[src/rtl/rr_ex_stage.sv]
// Register-read stage: 8x16 register file with writeback bypass, RR/EX pipeline
// register, and a one-bubble load-use interlock driving freeze upstream.
module rr_ex_stage #(
  parameter logic [3:0] LW_OPCODE = 4'b0100,
  parameter int         NREGS     = 8
) (
  input  logic        clk,
  input  logic        rst,
  input  logic        br_taken,
  input  logic [15:0] pc_in,
  input  logic [15:0] pc2_in,
  input  logic [15:0] IR_in,
  input  logic [2:0]  alu_ctrl_in,
  input  logic        reg_wr_en_in,
  input  logic        mem_wr_en_in,
  input  logic        wb_en,
  input  logic [2:0]  wb_addr,
  input  logic [15:0] wb_data,
  output logic        freeze,
  output logic [15:0] pc_out,
  output logic [15:0] pc2_out,
  output logic [15:0] IR_out,
  output logic [15:0] ra_data_out,
  output logic [15:0] rb_data_out,
  output logic [2:0]  alu_ctrl_out,
  output logic        reg_wr_en_out,
  output logic        mem_wr_en_out,
  output logic        mem_rd_out,
  output logic        dbg_state_o
);

  localparam logic [0:0] RUN   = 1'b0;
  localparam logic [0:0] STALL = 1'b1;

  logic [0:0]  state_q, state_d;
  logic [15:0] rf_q [NREGS];

  logic [15:0] pc_q, pc_d;
  logic [15:0] pc2_q, pc2_d;
  logic [15:0] ir_q, ir_d;
  logic [15:0] ra_q, ra_d;
  logic [15:0] rb_q, rb_d;
  logic [2:0]  alu_q, alu_d;
  logic        rwe_q, rwe_d;
  logic        mwe_q, mwe_d;
  logic        mrd_q, mrd_d;

  logic [2:0]  ra_idx, rb_idx;
  logic [15:0] ra_rd, rb_rd;
  logic        haz;

  assign ra_idx = IR_in[11:9];
  assign rb_idx = IR_in[8:6];

  // Write-before-read: a same-cycle writeback to the read index wins over the array.
  assign ra_rd = (wb_en && (wb_addr == ra_idx)) ? wb_data : rf_q[ra_idx];
  assign rb_rd = (wb_en && (wb_addr == rb_idx)) ? wb_data : rf_q[rb_idx];

  assign haz    = mrd_q && rwe_q && ((ir_q[11:9] == ra_idx) || (ir_q[11:9] == rb_idx));
  assign freeze = (state_q == RUN) && haz && !br_taken;

  always_comb begin
    state_d = RUN;
    if (freeze) state_d = STALL;
  end

  always_comb begin
    pc_d  = pc_q;
    pc2_d = pc2_q;
    ir_d  = ir_q;
    ra_d  = ra_q;
    rb_d  = rb_q;
    alu_d = alu_q;
    rwe_d = 1'b0;
    mwe_d = 1'b0;
    mrd_d = 1'b0;
    if (freeze) begin
      // Bubble: kill the instruction, keep datapath fields unchanged.
      ir_d = 16'h0000;
    end else begin
      pc_d  = pc_in;
      pc2_d = pc2_in;
      ir_d  = IR_in;
      ra_d  = ra_rd;
      rb_d  = rb_rd;
      alu_d = alu_ctrl_in;
      rwe_d = reg_wr_en_in && !br_taken;
      mwe_d = mem_wr_en_in && !br_taken;
      mrd_d = (IR_in[15:12] == LW_OPCODE) && !br_taken;
    end
  end

  always_ff @(posedge clk or negedge rst) begin
    if (!rst) begin
      for (int i = 0; i < NREGS; i++) rf_q[i] <= 16'h0000;
    end else if (wb_en) begin
      rf_q[wb_addr] <= wb_data;
    end
  end

  always_ff @(posedge clk or negedge rst) begin
    if (!rst) begin
      state_q <= RUN;
      pc_q    <= 16'h0000;
      pc2_q   <= 16'h0000;
      ir_q    <= 16'h0000;
      ra_q    <= 16'h0000;
      rb_q    <= 16'h0000;
      alu_q   <= 3'b000;
      rwe_q   <= 1'b0;
      mwe_q   <= 1'b0;
      mrd_q   <= 1'b0;
    end else begin
      state_q <= state_d;
      pc_q    <= pc_d;
      pc2_q   <= pc2_d;
      ir_q    <= ir_d;
      ra_q    <= ra_d;
      rb_q    <= rb_d;
      alu_q   <= alu_d;
      rwe_q   <= rwe_d;
      mwe_q   <= mwe_d;
      mrd_q   <= mrd_d;
    end
  end

  assign pc_out        = pc_q;
  assign pc2_out       = pc2_q;
  assign IR_out        = ir_q;
  assign ra_data_out   = ra_q;
  assign rb_data_out   = rb_q;
  assign alu_ctrl_out  = alu_q;
  assign reg_wr_en_out = rwe_q;
  assign mem_wr_en_out = mwe_q;
  assign mem_rd_out    = mrd_q;
  assign dbg_state_o   = state_q;

endmodule
[config.mk]
export PLATFORM = ihp-sg13g2
export DESIGN_NAME = rr_ex_stage
export DESIGN_NICKNAME = d
export VERILOG_FILES = /design/src/rtl/rr_ex_stage.sv
export SDC_FILE = /design/constraint.sdc
export NUM_CORES = 1
export LEC_CHECK = 0
export ABC_CLOCK_PERIOD_IN_PS = 1500
export BUFFER_PORTS_ARGS = -buffer_cell sg13g2_buf_2
export CORE_MARGIN = 18
export CORE_UTILIZATION = 45
export DETAILED_ROUTE_END_ITERATION = 10
export PLACE_DENSITY = 0.67
export SYNTH_ARGS = -nofsm -noshare
export SYNTH_HDL_FRONTEND = slang
export SYNTH_SLANG_ARGS = --single-unit
[constraint.sdc]
create_clock -name clk -period 1.5 [get_ports clk]
set_input_delay 0.375 -clock clk [delete_from_list [all_inputs] [get_ports clk]]
set_output_delay 0.375 -clock clk [all_outputs]
set_load 0.01 [all_outputs]
* After elaboration in Yosys (flattened, before gate mapping) *
Index checks and enable logic that the tools add are counted.

word-level totals
  flip-flop bits (word level) = 215
  input port bits = 76
  output and inout bits = 88
  logic and storage cells = 59

operators by class
  magnitude comparators = 4
  equal/unequal tests = 5
  muxes and demuxes = 16
  bitwise operators = 4
  reductions and logical operators = 12

operator list
  cell                                                         count
  bitwise mux 128 bit                                          1
  2-to-1 mux 16 bit                                            8
  binary-select mux 16 bit (select 3 bit)                      2
  demux 16 bit (select 3 bit)                                  1
  == test 3 bit                                                4
  greater-or-equal comparator 4 bit (second input constant)    3
  inverter 3 -> 4 bit                                          3
  logical AND 1 bit                                            10
  == test 4 x 3 -> 1 bit (second input constant)               1
  less-than comparator 4 x 1 -> 1 bit (second input constant)  1
  2-to-1 mux 1 bit                                             4
  zero test 1 bit                                              1
  logical OR 1 bit                                             1
  inverter 1 bit                                               1

* Longest topological paths before layout *
Gate-level depths: netlist of the first run.

  word-level depth = 6
  mapped depth = 8

* Worst setup path before layout of the first run *
No wires, ideal clock.

  kind = input-to-output
  start point = input port IR_in[8]
  end point = output port freeze
  arrival time = 1.050 ns
  required time = 1.125 ns
  slack = 0.075 ns
  stages on the path = 8
  cells stage by stage = buf_8 xor2_1 nor3_2 a22oi_1 buf_8 buf_16 buf_8 inv_1

between the ends
  longest elaborated chain between the ends = 5

RTL lines
  item                            RTL line  text
  start, declared                 12        input logic [15:0] IR_in,
  == test 3 bit                   59        assign haz = mrd_q && rwe_q && ((ir_q[11:9] == ra_idx) || (ir_q[11:9] == rb_idx));
  logical OR 1 bit                59
  logical AND 1 bit               59
  logical AND 1 bit (2 in a row)  60        assign freeze = (state_q == RUN) && haz && !br_taken;
  end, declared                   19        output logic freeze,

Every way passes these cells.

* Final worst setup path of the first run *
  start point = register ir_q[11], in the netlist IR_out[11]
  end point = output port freeze

between the ends
  longest elaborated chain between the ends = 5
  elaborated cells on any way between the ends = 6
  those cells by class = eq/ne: 2; reduce/logical: 4

RTL lines
  item                              RTL line  text
  start, declared                   40        logic [15:0] ir_q, ir_d;
  start signal, assigned            117       ir_q <= ir_d;
  == test 3 bit                     59
  logical OR 1 bit *                59
  logical AND 1 bit *               59
  logical AND 1 bit * (2 in a row)  60

Every way passes the cells marked *; elsewhere a longest branch is shown, timed or not.

==> impl_metrics.toml, run 1 <==
[sta]
final.setup.tns_ns = 0
hold_viol_final = 0
setup_slack_ns = 0.168
finalSetupViolCount = 0
slew_violations = 0
fmax_ghz = 0.751
min_period_ns = 1.33
drv_fanout = 0
fin_crit_sh_pct = 88.8
slew_headroom_pct = 86.6
fin_worst_skew_ns = 0.0108
grt_setup_unrepaired = "false"
tightest_slew_ns = 0.337

[placement]
portBuffers = 163
globalplace.congestion = 0.457
dp_hpwl_um = 29200
place_ws_ns = -0.0701
place_area_mm2 = 0.0214
dp_cells = 894

[cells_and_area]
drive_gt1_share_pct = 28.0
area_growth_pct = 18.1
instances_no_fill = 929
nets = 1005
antenna_cells = 0
final_cell_area_mm2 = 0.0228

[floorplan]
io_pins = 164
die_h_um = 243
die-area_mm2 = 0.0590
core_area_mm2 = 0.0421
die_x_um = 243
start_util_pct = 45.8
rows = 54
tap_cells = 0

[pwr]
power_density_mw_per_mm2 = 717
total_power_w = 0.0163
leakage_nw = 1410
ir_drop_mv = 8.55

[clock_network]
path_clk_slew_ns = 0.03
cts_tree = "done"
clk_latency_ns = 0.30
clockRootBuffer = "buf_8"
cts_made_buffers = 32
cts_sinks = 215
cts_max_level = 2
clock_tree.buffer_depth = 3
cts_hold_buf = 0

[status]
status = "complete, no violations"

[critical_path]
reg2reg_depth = 7
reg2reg_to = "alu_ctrl_out[1]"
cpPeakStageDelay_ns = 0.21
crit_type = "reg2out"
regToRegSetupSlack_ns = 0.24
cp_cell_sequence = "xor2_1 -> nor3_2 -> a22oi_1 -> inv_1 -> buf_2"
cp_slowest_cell = "dfrbpq_1"
cp-start-kind = "flop"
cp.required_ns = 1.12
reg2reg_from = "IR_out[11]"
cp-end-kind = "primary output"
cp_max_fo = 3
worstPathArrival_ns = 0.96
crit_start = "IR_out[11]"

[hold_path]
holdPathStages = 2
hold_path.startpoint = "IR_in[1]"
hold_path_class = "in2reg"
min_to = "IR_out[1]"

[yosys]
ys_types = 23
avgSynthCellArea_um2 = 29.0
synth_comb_area_leader = "multiplexers"
synth_top_cell_area_share_pct = 54.6
yosysSeqAreaShare_pct = 54.6
muxShareOfSynthArea_pct = 37.0
ys_ff_latch = 215
synthTopCellsByCount = "mux2_1, dfrbpq_1, mux4_1, buf_2, buf_8"
synthSimpleGateAreaFrac_pct = 2.00
synth_compound_area_share_pct = 0.0563
synth_most_common_cell = "mux2_1"
yosys.area_share.xor_xnor_pct = 0.904
syn_nets = 740
synth_ff_type = "dfrbpq_1"
yosysWarnings = 1
yosysTopAreaCell = "dfrbpq_1"
syn_inst = 664
synth_area_leaders = "dfrbpq_1, mux2_1, mux4_1"
synth_area_mm2 = 0.0193

[routing]
ant_nets = 0
drcViolationCount = 0
vias = 6399
viasPerCell = 6.89
drtPass1Iterations = 4
wirelength_um = 38000
drt_iter0_markers = 224
wire_per_inst_um = 40.9

[grt]
use_metal2_pct = 21.5
grt_pass1_wl_um = 56200
busiest_layer = "Metal2"
antenna_found_initial = 0
grtUsagemetal4_pct = 0.133
use_metal3_pct = 12.5
grt_max_degree = 9
grt_usage_pct = 8.31
grt_pass1_vias = 6947
grt_overflow_total = 0

[run]
maxCapViolCount = 0
[logic make-up after synthesis]
kind of cell,count (synthesis)
AND/OR/NAND/NOR,42
AO/OA/AOI/OAI,1
multiplexers,323
flip-flops,215
XOR/XNOR,12
buffers and inverters,71
[final cells by class]
type                            instances  area (µm²)
Clock buffer                           33        1390
Clock inverter                          1        5.44
Fill cell                            2104       19400
Inverter                                3        16.3
Multi-Input combinational cell        378        7710
Sequential cell                       215       10500
Timing Repair Buffer                  299        3110
[worst max path at each step]
stage,to,depth (start not counted),slack [ns]
after floorplan,freeze,8,0.08
after global placement,ra_data_out[12],6,-0.05
after detailed placement,ra_data_out[12],6,-0.07
after CTS,freeze,5,0.05
after global routing,freeze,5,0.08
final,freeze,5,0.17
[flip-flops by register name (all words and copies together) (netlist names)]
register,flops
IR_out,16
alu_ctrl_out,3
dbg_state_o,1
mem_rd_out,1
mem_wr_en_out,1
pc2_out,16
pc_out,16
ra_data_out,16
rb_data_out,16
reg_wr_en_out,1
rf_q,128
[worst max-delay path: cells and delay by family, from the launching register on]
| family | cells | cell delay (ns) |
|---|---|---|
| buffers and inverters | 2 | 0.15 |
| DFF | 1 | 0.21 |
| xor gates and xnor gates | 1 | 0.14 |
| AOI/OAI and AO/OA | 1 | 0.10 |
| and+or+nand+nor | 1 | 0.05 |
[cell usage in the layout, fill, tap and decap left out, types with 7 or more instances in the layout]
cell and instances:
mux4_1 64, mux2_1 259, buf_4 7, buf_16 32
buf_8 29, dfrbpq_1 215, nor2_1 8, buf_2 191
buf_1 73, and2_1 16
[through the flow]
step / utilization, % / hold slack (ns)
2_1_floorplan: - / 0.308
3_3_place_gp: 50.7 / 0.307
3_5_place_dp: 50.7 / 0.309
4_1_cts: 54.0 / 0.198
5_1_grt: 54.0 / 0.191
6_report: 54.0 / 0.226
[repair_timing]
action	4_1_cts	5_1_grt
endpoints found under the setup margin	0	1
setup buffers	0	1
gates resized for setup	0	0
[per-layer routing]
layer,wire length (µm),vias to the layer above
Metal5,0,-
Metal4,686,0
Metal3,16100,72
Metal2,21200,3079
Metal1,-,3248
[power breakdown]
| part | switching, W | internal [W] |
|---|---|---|
| logic | 0.000798 | 0.00144 |
| registers | 0.000482 | 0.00903 |
| clock network | 0.00162 | 0.00294 |
(Power assumes the default switching activity.)
==> inputs of run 2 (changes only) <==
--- a/config.mk
+++ b/config.mk
@@ -8,9 +8,10 @@
 export ABC_CLOCK_PERIOD_IN_PS = 1500
 export BUFFER_PORTS_ARGS = -buffer_cell sg13g2_buf_2
 export CORE_MARGIN = 18
-export CORE_UTILIZATION = 45
+export CORE_UTILIZATION = 55
 export DETAILED_ROUTE_END_ITERATION = 10
-export PLACE_DENSITY = 0.67
+export PLACE_DENSITY = 0.79
+export SETUP_SLACK_MARGIN = 0.3
 export SYNTH_ARGS = -nofsm -noshare
 export SYNTH_HDL_FRONTEND = slang
 export SYNTH_SLANG_ARGS = --single-unit
==> run 2 against run 1 <==
Against the previous run: critical path depth is 1 higher; core utilization is 13 points higher; clock power barely moved; combinational power about the same; via count grew 4.6%; sequential cell count is the same; largest power group unchanged; clock-buffer cell count unchanged; first-iteration DRC count rose by 77%; global-route usage rose by 1.6 points; maximum frequency decreased by 4.0%.
==> impl_metrics.toml, run 2 (synthesized netlist as in run 1, its figures left out) <==
[sta]
grt_setup_unrepaired = "true"
whs_ns = 0.221
hold_viol_final = 0
slew_headroom_pct = 88.9
slew_violations = 0
drv_fanout = 0
fin_worst_skew_ns = 0.00729
fmax_ghz = 0.720
fin_crit_sh_pct = 92.5
tightest_slew_ns = 0.278
setup_slack_ns = 0.112
min_period_ns = 1.39
finalSetupViolCount = 0

[floorplan]
rows = 49
start_util_pct = 55.7
die_x_um = 223
tap_cells = 0
core_area_mm2 = 0.0346
io_pins = 164
die_h_um = 223
die-area_mm2 = 0.0498

[placement]
dp_hpwl_um = 29400
globalplace.congestion = 0.502
place_ws_ns = -0.0827
portBuffers = 163

[cells_and_area]
multiInputGateArea_mm2 = 0.00772
seq_area_mm2 = 0.0105
fin_util_pct = 67.4
antenna_cells = 0
area_growth_pct = 21.0
fillerInstances = 1407
largest_reg_flops = 128
mostFrequentLayoutCell = "mux2_1"
drive_gt1_share_pct = 30.1
final_cell_mix = "mux2_1, dfrbpq_1, buf_2, buf_1, mux4_1"
top_register = "rf_q"
nets = 1018

[routing]
drt_iter0_markers = 397
ant_nets = 0
wl_metal4_um = 1280
viasPerCell = 7.11
wl_metal2_um = 22200
vias = 6696
drtPass1Iterations = 4
wirelength_um = 38400
wire_per_inst_um = 40.8
drcViolationCount = 0
wl_metal3_um = 15000

[grt]
grt_usage_pct = 9.92
grt_max_degree = 9
grt_pass1_wl_um = 57900
grt_pass1_vias = 7287
antenna_found_initial = 0
grt_overflow_total = 0

[critical_path]
cp_max_fo = 3
reg2reg_depth = 8
cp.required_ns = 1.12
regToRegSetupSlack_ns = 0.22
reg2reg_from = "IR_out[11]"
crit_type = "reg2out"
reg2reg_to = "pc_out[12]"
worstPathArrival_ns = 1.01
cp-end-kind = "primary output"
cp-start-kind = "flop"

[clock_network]
clockRootBuffer = "buf_8"
cts_max_level = 2
clk_latency_ns = 0.30
cts_sinks = 215
cts_tree = "done"
clock_tree.buffer_depth = 3
path_clk_slew_ns = 0.03
cts_made_buffers = 32

[run]
maxCapViolCount = 0

[pwr]
ir_drop_mv = 9.10
total_power_w = 0.0163
power_density_mw_per_mm2 = 700
leakage_nw = 936

[hold_path]
min_to = "IR_out[2]"
holdPathStages = 2
hold_path_class = "in2reg"
hold_path.startpoint = "IR_in[2]"

[status]
status = "complete, no violations"
run 2: what timing repair did:
item	4_1_cts	5_1_grt
endpoints found under the setup margin	83	78
setup buffers	6	2
hold buffers	0	0
resized for setup	13	20
pin swaps	5	2
endpoints found under the hold margin	0	0
run 2: how the worst max path moves through the flow:
stage	startpoint	end	slack, ns	cells past startpoint
final	IR_out[11]	freeze	0.11	6
after global routing	dbg_state_o	freeze	0.04	6
after CTS	IR_out[11]	freeze	0.1	6
after detailed placement	IR_in[9]	ra_data_out[10]	-0.08	7
after global placement	IR_in[6]	pc_out[10]	-0.06	8
after floorplan	IR_in[8]	freeze	0.1	8
run 2: per-stage QoR:
| step | area [µm²] | TNS [ns] | cells |
|---|---|---|---|
| floorplan | 19400 | 0 | 664 |
| global placement | 21500 | -1.52 | 900 |
| detailed placement | 21500 | -3.33 | 900 |
| CTS | 23100 | 0 | 940 |
| global route | 23300 | 0 | 942 |
| finish | 23300 | 0 | 942 |
run 2: report_power, final:
group          switching [W]  internal (W)
combinational       0.000801       0.00146
clock                0.00158       0.00294
sequential          0.000506       0.00904
total                0.00289        0.0134
run 2: worst max-delay path, stage by stage, from the launching register on:
cell and delay [ns]:
dfrbpq_2 0.20, xor2_1 0.13, nor3_2 0.05, a22oi_1 0.11, buf_4 0.14, inv_8 0.03
buf_8 0.07
run 2: area by class of cell:
cell class | count | share of cell area [%]
clock buffers | 33 | 5.95
flip-flops and latches | 215 | 45.2
clock inverters | 1 | 0.0233
repair buffers | 312 | 15.6
inverters | 3 | 0.124
multi-input cells | 378 | 33.1
run 2: layer usage:
layer   GRT usage [%]  up-vias  part of all wire, %
Metal3           13.9      161                   39
Metal5              0        -                    0
Metal2           27.0     3270                   58
Metal1              -     3265                    -
Metal4          0.384        0                  3.3
